[config.mk]
export PLATFORM = ihp-sg13g2
export DESIGN_NAME = temporizer_ctrl
export DESIGN_NICKNAME = d
export VERILOG_FILES = /design/src/rtl/temporizer_ctrl.sv
export SDC_FILE = /design/constraint.sdc
export NUM_CORES = 1
export LEC_CHECK = 0
export BUFFER_PORTS_ARGS = -buffer_cell sg13g2_buf_2
export CAP_MARGIN = 15
export CORE_MARGIN = 25
export CORE_UTILIZATION = 30
export DETAILED_ROUTE_END_ITERATION = 6
export MAX_ROUTING_LAYER = Metal4
export PLACE_DENSITY = 0.42
export SYNTH_ARGS = -nofsm -noshare
export SYNTH_HDL_FRONTEND = slang
export SYNTH_SLANG_ARGS = --single-unit
[constraint.sdc]
create_clock -name clk -period 3.2 [get_ports clk]
set_input_delay 0.32 -clock clk [delete_from_list [all_inputs] [get_ports clk]]
set_output_delay 0.32 -clock clk [all_outputs]
set_load 0.01 [all_outputs]
[src/rtl/temporizer_ctrl.sv]
// rtl/temporizer_ctrl.sv - countdown timer controller with debounced buttons, preset load and completion flag
module temporizer_ctrl #(
    parameter int CLK_HZ          = 50_000_000,
    parameter int DEBOUNCE_CYCLES = 500_000,
    parameter int MAX_SECONDS     = 5999
) (
    input  logic        clk,
    input  logic        reset,
    input  logic        btn_go,
    input  logic        btn_load,
    input  logic        btn_clr,
    input  logic [12:0] load_value,
    output logic [12:0] num,
    output logic [1:0]  state,
    output logic        done
);

    typedef enum logic [1:0] {
        FINALIZADO = 2'b00,
        DETENIDO   = 2'b01,
        CONTANDO   = 2'b10
    } state_t;

    localparam int CW = $clog2(DEBOUNCE_CYCLES);
    localparam int PW = $clog2(CLK_HZ);
    localparam logic [CW-1:0] CNT_MAX   = CW'(DEBOUNCE_CYCLES - 1);
    localparam logic [PW-1:0] PRESC_MAX = PW'(CLK_HZ - 1);
    localparam logic [12:0]   MAX_NUM   = 13'(MAX_SECONDS);

    // Button lanes: index 0 = go, 1 = load, 2 = clr
    logic [2:0]    raw;
    logic [2:0]    s1;
    logic [2:0]    s2;
    logic [2:0]    db;
    logic [2:0]    db_prev;
    logic [2:0]    press;
    logic [CW-1:0] cnt [3];

    state_t        st;
    logic [PW-1:0] presc;

    assign raw   = {btn_clr, btn_load, btn_go};
    assign press = db & ~db_prev;
    assign state = st;

    // Synchronise each button, accept a new level only after it has been stable long enough
    always_ff @(posedge clk or posedge reset) begin
        if (reset) begin
            s1      <= '0;
            s2      <= '0;
            db      <= '0;
            db_prev <= '0;
            for (int i = 0; i < 3; i++) begin
                cnt[i] <= '0;
            end
        end else begin
            s1      <= raw;
            s2      <= s1;
            db_prev <= db;
            for (int i = 0; i < 3; i++) begin
                if (s2[i] != db[i]) begin
                    if (cnt[i] == CNT_MAX) begin
                        db[i]  <= s2[i];
                        cnt[i] <= '0;
                    end else begin
                        cnt[i] <= cnt[i] + 1'b1;
                    end
                end else begin
                    cnt[i] <= '0;
                end
            end
        end
    end

    // Timer FSM: commands resolved clr > load > go > second tick, one event per cycle
    always_ff @(posedge clk or posedge reset) begin
        if (reset) begin
            st    <= DETENIDO;
            num   <= '0;
            presc <= '0;
            done  <= 1'b0;
        end else begin
            done <= 1'b0;
            if (press[2]) begin
                num   <= '0;
                st    <= DETENIDO;
                presc <= '0;
            end else if (press[1]) begin
                num   <= (load_value > MAX_NUM) ? MAX_NUM : load_value;
                st    <= DETENIDO;
                presc <= '0;
            end else if (press[0]) begin
                // Pausing throws away the partial second so resume restarts a full second
                if (st == DETENIDO && num != 13'd0) begin
                    st    <= CONTANDO;
                    presc <= '0;
                end else if (st == CONTANDO) begin
                    st    <= DETENIDO;
                    presc <= '0;
                end
            end else if (st == CONTANDO) begin
                if (presc == PRESC_MAX) begin
                    presc <= '0;
                    if (num > 13'd1) begin
                        num <= num - 13'd1;
                    end else begin
                        num  <= '0;
                        st   <= FINALIZADO;
                        done <= 1'b1;
                    end
                end else begin
                    presc <= presc + 1'b1;
                end
            end
        end
    end

endmodule

# --- Word level (Yosys, flattened, before mapping) ---
# Cells that the tools add are included.
word_totals:
  reg_bits: 111
  in_bits: 18
  output_inout_bits: 16
  elab_cells: 80
op_classes:
  addsub: 5
  order_cmp: 2
  n_eq_ne: 11
  n_mux: 34
  bitwise: 2
  reduce_logical: 13
op_table:
  columns: ["op", "count"]
  rows:
  - ["26-bit two-way mux", 7]
  - ["19-bit two-way mux", 6]
  - ["13-bit two-way mux", 7]
  - ["19-bit by 1-bit adder with 19-bit output (second input constant)", 3]
  - ["19-bit == test (second input constant)", 3]
  - ["26-bit by 1-bit adder with 26-bit output (second input constant)", 1]
  - ["26-bit == test (second input constant)", 1]
  - ["2-bit two-way mux", 8]
  - ["13-bit by 1-bit > comparator with 1-bit output (second input constant)", 1]
  - ["13-bit > comparator (second input constant)", 1]
  - ["13-bit nonzero test", 1]
  - ["13-bit by 1-bit subtractor with 13-bit output (second input constant)", 1]
  - ["4-bit nonzero test", 3]
  - ["2-bit AND reduction", 4]
  - ["1-bit two-way mux", 6]
  - ["3-bit nonzero test", 2]
  - ["4-bit inequality test (second input constant)", 1]
  - ["4-bit AND reduction", 1]
  - ["3-bit bitwise AND", 1]
  - ["1-bit inequality test", 3]
  - ["3-bit by 1-bit inequality test with 1-bit output (second input constant)", 1]
  - ["3-bit NOT", 1]
  - ["3-bit AND reduction", 1]
  - ["2-bit by 1-bit == test with 1-bit output (second input constant)", 1]
  - ["other kinds (2)", 2]

# --- Depth between registers and ports, before layout ---
# Gate-level depths: netlist (run 1).
depth:
  ltp_word: 7
  depth_mapped: 9
  mapped_depth_nobuf: 6

# --- Worst setup path before layout (run 1) ---
# No wires, ideal clock.
synth_timing:
  path_type: "register to register"
  from: "reg num[0]"
  to: "reg presc[17]"
  setup_ns: 0.125
  arrival_time_ns: 1.321
  t_required_ns: 3.075
  path_slack_ns: 1.754
  stages_incl_launch_ff: 9
  n_path_buf: 2
  period_less_slack_ns: 1.446
  path_cell_list: "dfrbpq_1 -> buf_8 -> nor4_2 -> and4_1 -> a21oi_2 -> buf_8 -> o21ai_1 -> or3_1 -> a21oi_2"
synth_between:
  elab_chain_cells: 6
  word_cells_on_any_way: 8
  classes_between: "mux: 4; reduce/logical: 4"
synth_rtl:
  columns: ["element", "line_no", "text"]
  rows:
  - ["from (decl)", "13", "output logic [12:0] num,"]
  - ["from (signal assigned)", "89", "num <= (load_value > MAX_NUM) ? MAX_NUM : load_value;"]
  - ["from (signal assigned)", "105", "num <= num - 13'd1;"]
  - ["13-bit nonzero test (*)", "94", "if (st == DETENIDO && num != 13'd0) begin"]
  - ["1-bit logical AND (*)", "94", null]
  - ["26-bit two-way mux", "94", null]
  - ["26-bit two-way mux", "92", "end else if (press[0]) begin"]
  - ["26-bit two-way mux", "88", "end else if (press[1]) begin"]
  - ["26-bit two-way mux", "84", "if (press[2]) begin"]
  - ["to (signal assigned)", "112", "presc <= presc + 1'b1;"]
  - ["to (decl)", "40", "logic [PW-1:0] presc;"]
# Mark *: on every way between the ends. The rest lies on a longest branch, timed or not.
# A chain may end at the register's enable or synchronous reset.

# --- Worst setup path in the final report (run 1) ---
layout_timing:
  from: "reg num[1]"
  to: "reg presc[4]"
# The elaborated chain is that of the path after synthesis.

==> results of run 1 <==
-- worst reg2reg max path: cells and delay by family (launching register included) --
kind            cells  stage delay, ns
flops               1            0.24
simple gates        3            0.72
compound gates      3            0.26
buf+inv             3            0.55
-- worst min path at each step --
stage / startpoint / end / slack, ns / cells past startpoint
6_report: btn_clr / s1[2]$_DFF_PP0_ / 0.11 / 1
5_1_grt: btn_clr / s1[2]$_DFF_PP0_ / 0.07 / 1
4_1_cts: btn_clr / s1[2]$_DFF_PP0_ / 0.07 / 1
3_5_place_dp: s1[2]$_DFF_PP0_ / s2[2]$_DFF_PP0_ / 0.18 / 0
3_3_place_gp: s1[1]$_DFF_PP0_ / s2[1]$_DFF_PP0_ / 0.18 / 0
2_1_floorplan: s1[0]$_DFF_PP0_ / s2[0]$_DFF_PP0_ / 0.18 / 0
-- layout make-up --
type / count / share of cell area
clock buffers: 17 / 0.0655
inverters: 22 / 0.0105
repair buffers: 70 / 0.0497
multi-input cells: 457 / 0.398
flip-flops and latches: 111 / 0.476
clock inverters: 1 / 0.000476
-- state kept, by name, indices dropped and copies added, names as in the netlist, 2 cells and up --
register	count
state	2
cnt	57
presc	26
s1	3
num	13
db_prev	3
s2	3
db	3
-- routing by layer --
metal	wire, µm	vias up
Metal2	9450	2056
Metal4	128	0
Metal5	0	-
Metal1	-	2329
Metal3	8460	46
-- Yosys cell counts (all sizes together) --
cell / count
a21o: 4
a21oi: 16
a221oi: 1
a22oi: 3
and2: 13
and3: 5
and4: 14
buf: 38
dfrbpq: 111
inv: 22
mux2: 4
nand2: 41
nand2b: 5
nand3: 40
nand3b: 1
nand4: 21
nor2: 104
nor2b: 6
nor3: 23
nor4: 17
o21ai: 58
or2: 4
or3: 8
or4: 3
xnor2: 36
xor2: 30
-- power by group through the flow --
stage / Sequential, µW / Combinational, µW / Clock (µW)
after global routing: 1880 / 59.5 / 1220
final: 1880 / 52.1 / 1140
after floorplan: 1900 / 30.0 / 0
after detailed placement: 1890 / 53.9 / 0
after CTS: 1880 / 54.2 / 1170
after global placement: 1890 / 53.2 / 0
-- stage by stage --
stage	std cells	hold slack (ns)	utilization
3_5_place_dp	660	0.185	0.317
6_report	678	0.107	0.339
2_1_floorplan	628	0.184	-
5_1_grt	678	0.0684	0.339
4_1_cts	678	0.0738	0.339
3_3_place_gp	660	0.184	0.317
-- kinds of logic after synthesis --
group,share of synthesized area
compound gates,0.0752
xor+xnor,0.0917
buf+inv,0.0441
flops,0.520
mux,0.00694
simple gates,0.262
==> summary.txt, run 1 <==
Layout
  – Fillers: between 2k and 2.5k
  – Finished Cell Area: ~11,000 µm²
  – Register area: between 5000 and 6000 µm²
  – Nets: approximately 700
  – Commonest cells after routing, fill and taps aside: 111 x dfrbpq_1, 103 x nor2_1, 58 x o21ai_1, 41 x nand2_1, 40 x nand3_1
  – Share of layout cells above drive strength 1: 0.0826
  – Syn-to-layout area delta: 9.39%
  – Most common cell after layout, fill and taps aside: dfrbpq_1
  – Diodes inserted: 0
  – Multi-input gate area: 4550 µm²

Global route
  – GRT Total Usage: 0.0626
  – GRT Metal4 Usage: 0
  – Global-route wire length before repair: roughly 30 mm
  – Vias in the first global route: between 4k and 5k
  – Metal3 global-route usage: 0.0768
  – Total grt overflow: 0
  – GRT Metal2 Usage: 0.107
  – Layer with the highest usage: Metal2
  – Largest net degree at the start of global routing: 17
  – Initial antenna violation count: 0

Floorplan
  – N_taps: 0
  – Initial Util: 0.310
  – Core ar.: ~34,000 µm²
  – Rows: 48
  – Die Ht: 237 µm
  – Die W: roughly 240 µm
  – IO Count: 34
  – Die ar.: 56,000 µm²

Setup path
  – Crit start category: flip-flop
  – Slowest CP cell: nor4_2
  – Crit path capture type: flip-flop
  – Worst endpoint data arrival time: 2.09 ns
  – WP depth: 9
  – CP Capture Point: presc[4]$_DFFE_PP0P_
  – Slowest stage delay, CP: 0.34 ns
  – Reg2reg start: num[1]$_DFFE_PP0P_
  – Required @ worst endpoint: roughly 3.4 ns
  – Most used cell, CP: buf_1
  – R2R cell count: 9
  – Critical path's top delay family: simple AND/OR/NAND/NOR gates
  – FF-to-FF End: presc[4]$_DFFE_PP0P_
  – Critical path, cell by cell: nor4_2, and4_1, a21oi_2, nor2_2, buf_1, buf_1, buf_1, a21oi_1, o21ai_1
  – Worst reg2reg setup slack: about 1.3 ns
  – Worst path bufs/invs: 3
  – Critical path class: reg -> reg
  – Critical path startpoint: num[1]$_DFFE_PP0P_
  – Critical path peak fanout: 8

Synthesis
  – Syn_area_per_cell: 16.6 µm²
  – Ranking of synthesized cells by area: dfrbpq_1 52%, nor2_1 7.2%, o21ai_1 5.0%, xnor2_1 5.0%, xor2_1 4.2%
  – Gate Count Post-Synth: between 600 and 700
  – Syn_nets: 646
  – Synthesized cell area: around 10,000 µm²
  – Synthesis-stage register bit count: between 100 and 150
  – Seq/Total Area, Yosys: 0.520
  – Top cell type's share of synthesized area: 0.520
  – Distinct cell type count after synthesis: 33
  – Syn. warnings: 1
  – Area leader, netlist: dfrbpq_1

Power
  – Internal Power: 2640 µW
  – Switching Fraction: 0.141
  – Design Power: 3070 µW
  – Peak VDD IR: about 3.2 mV
  – Psw: ~430 µW
  – Leakage: 1.44 µW
  – Flop pwr share: 0.611
  – Power per cell area: approximately 270 nW/µm²
  – Clock share of power: 0.372
  – Logic pwr share: 0.017

CTS
  – Root buffer cell: buf_8
  – Clock buffer depth: 2
  – Worst-path clk slew: around 0.030 ns
  – Post-cts sizing count: 0
  – CTS tree: done
  – Worst skew pair latency: 0.30 ns
  – Num Clock Sinks: between 100 and 150
  – CTS H-tree lvls: 4
  – Post-cts hold buffer count: 0
  – Postcts setup bufs: 0
  – TritonCTS Buffers: 17

Place
  – RePlAce Congestion: 0.592
  – Dpl cell area: between 10,000 and 15,000 µm²
  – Post-DP HPWL: between 10 and 15 mm
  – Pre-CTS setup slack: between 1 and 1.5 ns
  – Port Buffers: 33

Drt
  – 1st-iter DRT viols: roughly 220
  – DRT antenna net count: 0
  – Via count: around 4.4k
  – Post-DR wirelength/cell: approximately 27 µm
  – Vias per cell: roughly 6.5
  – DR pass1 iterations: 4
  – # DRC: 0
  – Final WL: 18.0 mm

Timing
  – Relative slew margins: 0.842
  – Tmin final: 1.93 ns
  – Fmax: ~520 MHz
  – Worst-margin pin slew: ~0.40 ns
  – Max-fanout violation count: 1
  – Final worst path period share: 0.602
  – Final Max Slew Viols: 0
  – Setup Skew: ~0.0043 ns
  – Final WS setup: ~1.3 ns
  – Setup_tns: 0 ns
  – Final Hold Violating Endpoints: 0
  – Final setup violation count: 0
  – Unrepaired setup endpoints after global routing: no

Status
  – Failing checks: fanout limit
  – Status: complete, but fails checks

Flow run
  – Maxcap violations: 0

Hold path
  – Hold WC Path Type: in -> reg
Note: power is estimated with default switching activity, not from simulation.
==> inputs of run 2 (changes only) <==
==> constraint.sdc (replaced) <==
create_clock -name clk -period 1.95 [get_ports clk]
set_input_delay 0.195 -clock clk [delete_from_list [all_inputs] [get_ports clk]]
set_output_delay 0.195 -clock clk [all_outputs]
set_load 0.01 [all_outputs]
==> summary.txt, run 2 (synthesized netlist as in run 1, its figures left out) <==
Timing
  – Final Hold Violating Endpoints: 0
  – Final WS setup: 0.335 ns
  – Unrepaired setup endpoints after global routing: no
  – Max-fanout violation count: 1
  – Setup_tns: 0 ns
  – Worst-margin pin slew: 0.464 ns
  – Final Max Slew Viols: 0
  – Relative slew margins: 0.815
  – Fmax: 619 MHz
  – Tmin final: roughly 1.6 ns
  – Final setup violation count: 0
  – Setup Skew: around 0.0053 ns
  – Final worst path period share: 0.828

Global route
  – GRT Total Usage: 0.0649
  – Vias in the first global route: between 4k and 5k
  – Total grt overflow: 0
  – Initial antenna violation count: 0
  – Largest net degree at the start of global routing: 17
  – Global-route wire length before repair: ~30 mm

Place
  – Port Buffers: 33
  – RePlAce Congestion: approximately 0.59
  – Pre-CTS setup slack: 0.349 ns
  – Post-DP HPWL: 14.1 mm

Layout
  – Commonest cells after routing, fill and taps aside: 111 x dfrbpq_1, 103 x nor2_1, 58 x o21ai_1, 42 x buf_1, 41 x nand2_1
  – Share of layout cells above drive strength 1: 0.0844
  – Fillers: about 2.2k
  – Diodes inserted: 0
  – Largest regs: cnt: 57 flops, presc: 26 flops, num: 13 flops
  – Syn-to-layout area delta: 10.3%
  – Register area: around 5400 µm²
  – Nets: 706
  – Fin util: 0.342
  – Largest register FFs: between 50 and 60
  – Most common cell after layout, fill and taps aside: dfrbpq_1
  – Register name with the most flops: cnt
  – Multi-input gate area: around 4600 µm²

Status
  – Failing checks: fanout limit
  – Status: complete, but fails checks

Setup path
  – R2R cell count: 8
  – FF-to-FF End: presc[10]$_DFFE_PP0P_
  – Worst reg2reg setup slack: around 0.34 ns
  – Required @ worst endpoint: 2.11 ns
  – Reg2reg start: num[8]$_DFFE_PP0P_
  – Critical path peak fanout: 8
  – Crit start category: flip-flop
  – Crit path capture type: flip-flop
  – Worst endpoint data arrival time: 1.78 ns
  – Critical path class: reg -> reg

Power
  – Internal Power: between 4000 and 5000 µW
  – Flop pwr share: 0.610
  – Switching Fraction: 0.143
  – Logic pwr share: 0.018
  – Clock share of power: 0.373
  – Psw: about 720 µW
  – Power per cell area: ~440 nW/µm²
  – Leakage: between 1 and 1.5 µW
  – Design Power: slightly above 5000 µW
  – Peak VDD IR: around 7.3 mV

Drt
  – Via count: ~4.4k
  – # DRC: 0
  – Vias per cell: 6.46
  – Post-DR wirelength/cell: ~27 µm
  – DRT antenna net count: 0
  – DR pass1 iterations: 4
  – 1st-iter DRT viols: 212
  – Final WL: between 15 and 20 mm

CTS
  – Post-cts sizing count: 0
  – Worst skew pair latency: 0.30 ns
  – CTS tree: done
  – Root buffer cell: buf_8
  – CTS H-tree lvls: 4
  – Num Clock Sinks: roughly 110
  – TritonCTS Buffers: 17
  – Worst-path clk slew: 0.03 ns
  – Clock buffer depth: 2

Hold path
  – WHS Endpoint: num[12]$_DFFE_PP0P_
  – Hold WC Path Type: in -> reg
  – Hold-critical path depth: 3
  – Hold Path Origin: load_value[12]

Floorplan
  – Die ar.: between 50,000 and 60,000 µm²
  – Die Ht: between 200 and 250 µm
  – Die W: ~240 µm
  – Rows: 48
  – Initial Util: 0.310
  – N_taps: 0
  – IO Count: 34
  – Core ar.: 33,700 µm²

Flow run
  – Maxcap violations: 0
==> run 2: changes by cell type in the layout (fill, tap and decap cells not counted), sizes merged <==
cell	delta
dlygate4sd3	+3
buf	+6
==> run 2: worst max-delay path: stages, from the launching register on <==
cell,delay (ns)
dfrbpq_1,0.23
nor3_1,0.20
and4_1,0.23
a21oi_2,0.12
nor2_2,0.16
buf_1,0.16
buf_1,0.20
o21ai_1,0.11
o21ai_1,0.05
==> run 2: worst max-delay path by stage <==
stage                             to                  start  depth (start not counted)  slack, ns
2_1_floorplan  presc[17]$_DFFE_PP0P_     num[0]$_DFFE_PP0P_                          8       0.50
3_3_place_gp      num[4]$_DFFE_PP0P_  presc[13]$_DFFE_PP0P_                          8       0.40
3_5_place_dp   presc[10]$_DFFE_PP0P_     num[8]$_DFFE_PP0P_                          8       0.35
6_report       presc[10]$_DFFE_PP0P_     num[8]$_DFFE_PP0P_                          8       0.34
4_1_cts        presc[10]$_DFFE_PP0P_     num[8]$_DFFE_PP0P_                          8       0.33
5_1_grt        presc[10]$_DFFE_PP0P_     num[1]$_DFFE_PP0P_                          8       0.17
==> run 2: area by class of cell <==
cell class / instances / share of cell area
clock buffer: 17 / 0.0650
clock inverter: 1 / 0.000472
inverter: 22 / 0.0105
multi-input combinational: 457 / 0.395
sequential: 111 / 0.472
timing repair buffer: 79 / 0.0574
==> run 2: power by group through the flow <==
stage / Combinational, µW / Clock (µW) / Sequential [µW]
2_1_floorplan: 49.2 / 0 / 3110
3_3_place_gp: 88.4 / 0 / 3110
3_5_place_dp: 88.8 / 0 / 3110
4_1_cts: 93.0 / 1940 / 3080
5_1_grt: 102 / 2010 / 3080
6_report: 90.1 / 1880 / 3080
==> run 2: what timing repair did <==
action / CTS / global route
endpoints found under the hold margin: 3 / 0
hold buffers: 3 / 0
setup buffers: 0 / 0
==> run 2: routing by layer <==
layer / vias to the layer above / track usage / wire length, µm
Metal2: 2057 / 0.110 / 9610
Metal3: 37 / 0.0801 / 8780
Metal4: 0 / 0 / 202
Metal1: 2343 / - / -
Metal5: - / - / 0
==> run 2: through the flow <==
step           cells  hold slack [ns]  instance area, µm²
3_5_place_dp     666            0.186               10700
2_1_floorplan    628            0.184               10500
3_3_place_gp     666            0.187               10700
5_1_grt          687           0.0955               11500
4_1_cts          687           0.0758               11500
6_report         687            0.101               11500
==> inputs of run 3 (changes only) <==
==> constraint.sdc (replaced) <==
create_clock -name clk -period 1.5 [get_ports clk]
set_input_delay 0.15 -clock clk [delete_from_list [all_inputs] [get_ports clk]]
set_output_delay 0.15 -clock clk [all_outputs]
set_load 0.01 [all_outputs]
==> summary.txt, run 3 (synthesized netlist as in run 1, its figures left out) <==
Hold path
  – Hold-critical path depth: 3
  – Hold WC Path Type: in -> reg

CTS
  – TritonCTS Buffers: 17
  – Clock buffer depth: 2
  – CTS H-tree lvls: 4
  – CTS tree: done
  – Root buffer cell: buf_8
  – Worst-path clk slew: approximately 0.03 ns
  – Worst skew pair latency: ~0.31 ns
  – Num Clock Sinks: roughly 110

Timing
  – Fin Hold WS: between 0.05 and 0.06 ns
  – Final worst path period share: 0.928
  – Fmax: 719 MHz
  – Final Max Slew Viols: 0
  – Final Hold Violating Endpoints: 0
  – Final WS setup: ~0.11 ns
  – Final setup violation count: 0
  – Relative slew margins: 0.861
  – Setup Skew: ~0.012 ns
  – Tmin final: 1.39 ns
  – Setup_tns: 0 ns
  – Max-fanout violation count: 1
  – Worst-margin pin slew: ~0.35 ns

Floorplan
  – Initial Util: 0.310
  – IO Count: 34
  – Rows: 48
  – Die W: between 200 and 250 µm
  – Core ar.: between 30,000 and 40,000 µm²
  – N_taps: 0
  – Die ar.: around 56,000 µm²
  – Die Ht: approximately 240 µm

Layout
  – Diodes inserted: 0
  – Most common cell after layout, fill and taps aside: dfrbpq_1
  – Nets: 761
  – Fillers: 2,162
  – Syn-to-layout area delta: 14.9%
  – Multi-input gate area: roughly 4600 µm²
  – Register name with the most flops: cnt
  – Share of layout cells above drive strength 1: 0.101
  – Finished Cell Area: approximately 12,000 µm²
  – Largest register FFs: between 50 and 60
  – Commonest cells after routing, fill and taps aside: 110 x dfrbpq_1, 103 x nor2_1, 88 x buf_1, 58 x o21ai_1
  – Register area: ~5400 µm²
  – Largest regs: cnt: 57 flops, presc: 26 flops, num: 13 flops

Flow run
  – Maxcap violations: 0

Place
  – RePlAce Congestion: 0.586
  – Post-DP HPWL: 14.7 mm
  – Port Buffers: 33
  – Dpl cell area: about 11,000 µm²
  – Pre-CTS setup slack: between 0.04 and 0.05 ns

Setup path
  – Critical path peak fanout: 8
  – Worst path bufs/invs: 2
  – Slowest stage delay, CP: approximately 0.22 ns
  – Crit path capture type: flip-flop
  – Critical path, cell by cell: and3_2, and4_1, nand4_1, buf_4, buf_4, or4_1, nand4_1
  – Critical path class: reg -> reg
  – Required @ worst endpoint: about 1.7 ns
  – R2R cell count: 7
  – Slowest CP cell: nand4_1
  – Crit start category: flip-flop
  – WP depth: 7
  – Critical path's top delay family: simple AND/OR/NAND/NOR gates
  – Worst endpoint data arrival time: 1.57 ns

Global route
  – GRT Total Usage: 0.0658
  – Largest net degree at the start of global routing: 17
  – Vias in the first global route: between 5k and 6k
  – Total grt overflow: 0
  – Global-route wire length before repair: roughly 31 mm
  – Initial antenna violation count: 0

Drt
  – Post-DR wirelength/cell: ~25 µm
  – 1st-iter DRT viols: 230
  – DRT antenna net count: 0
  – Final WL: ~19 mm
  – DR pass1 iterations: 4
  – # DRC: 0
  – Via count: around 4.6k
  – Metal3 routed WL: approximately 8.7 mm
  – Metal4 WL: 151 µm
  – Metal2 wire length: 9.98 mm
  – Vias per cell: around 6.2

Power
  – Power per cell area: about 550 nW/µm²
  – Leakage: 1.41 µW
  – Peak VDD IR: 6.86 mV

Status
  – Failing checks: fanout limit
  – Status: complete, but fails checks
run 3: cell types whose count changed in the layout (fill, tap and decap cells not counted), sizes merged:
cell	change
buf	+55
run 3: cell type report:
type,instances,area share
Multi-Input combinational cell,457,0.383
Clock buffer,17,0.0624
Clock inverter,1,0.000453
Timing Repair Buffer,134,0.0911
Inverter,22,0.0101
Sequential cell,111,0.453
run 3: stage by stage:
step	power (µW)	std cells	utilization
finish	6550	742	0.356
global route	6740	742	0.356
CTS	6620	739	0.354
detailed placement	4160	718	0.330
global placement	4150	718	0.330
floorplan	4100	628	-
run 3: power breakdown:
part / total, µW / internal [µW] / switching [µW]
registers: 4000 / 3990 / 15.3
logic: 120 / 44.5 / 75.5
clock network: 2430 / 1600 / 827
total: 6550 / 5630 / 918
run 3: repair_timing:
item,4_1_cts,5_1_grt
hold endpoints to repair,3,0
setup buffers,0,3
resized for setup,0,10
endpoints found under the setup margin,0,25
hold buffers,3,0
run 3: routing by layer:
metal   track usage  part of all wire  up-vias
Metal4     0.000551            0.0080        0
Metal2        0.112              0.53     2121
Metal1            -                 -     2463
Metal3       0.0811              0.46       40
Metal5            -                 0        -
run 3: tightest hold or removal path, cell delays in order:
cell     delay (ns)
buf_2          0.05
o21ai_1        0.06
nand3_1        0.03
run 3: final timing paths:
path	slack, ns	to	start
max	0.11	num[11]$_DFFE_PP0P_	presc[21]$_DFFE_PP0P_
min	0.06	num[2]$_DFFE_PP0P_	load_value[2]
max reg2reg	0.11	num[11]$_DFFE_PP0P_	presc[21]$_DFFE_PP0P_
min reg2reg	0.19	s2[1]$_DFF_PP0_	s1[1]$_DFF_PP0_
max in group asynchronous	0.87	num[11]$_DFFE_PP0P_	reset
min in group asynchronous	0.10	cnt[12]$_DFF_PP0_	reset
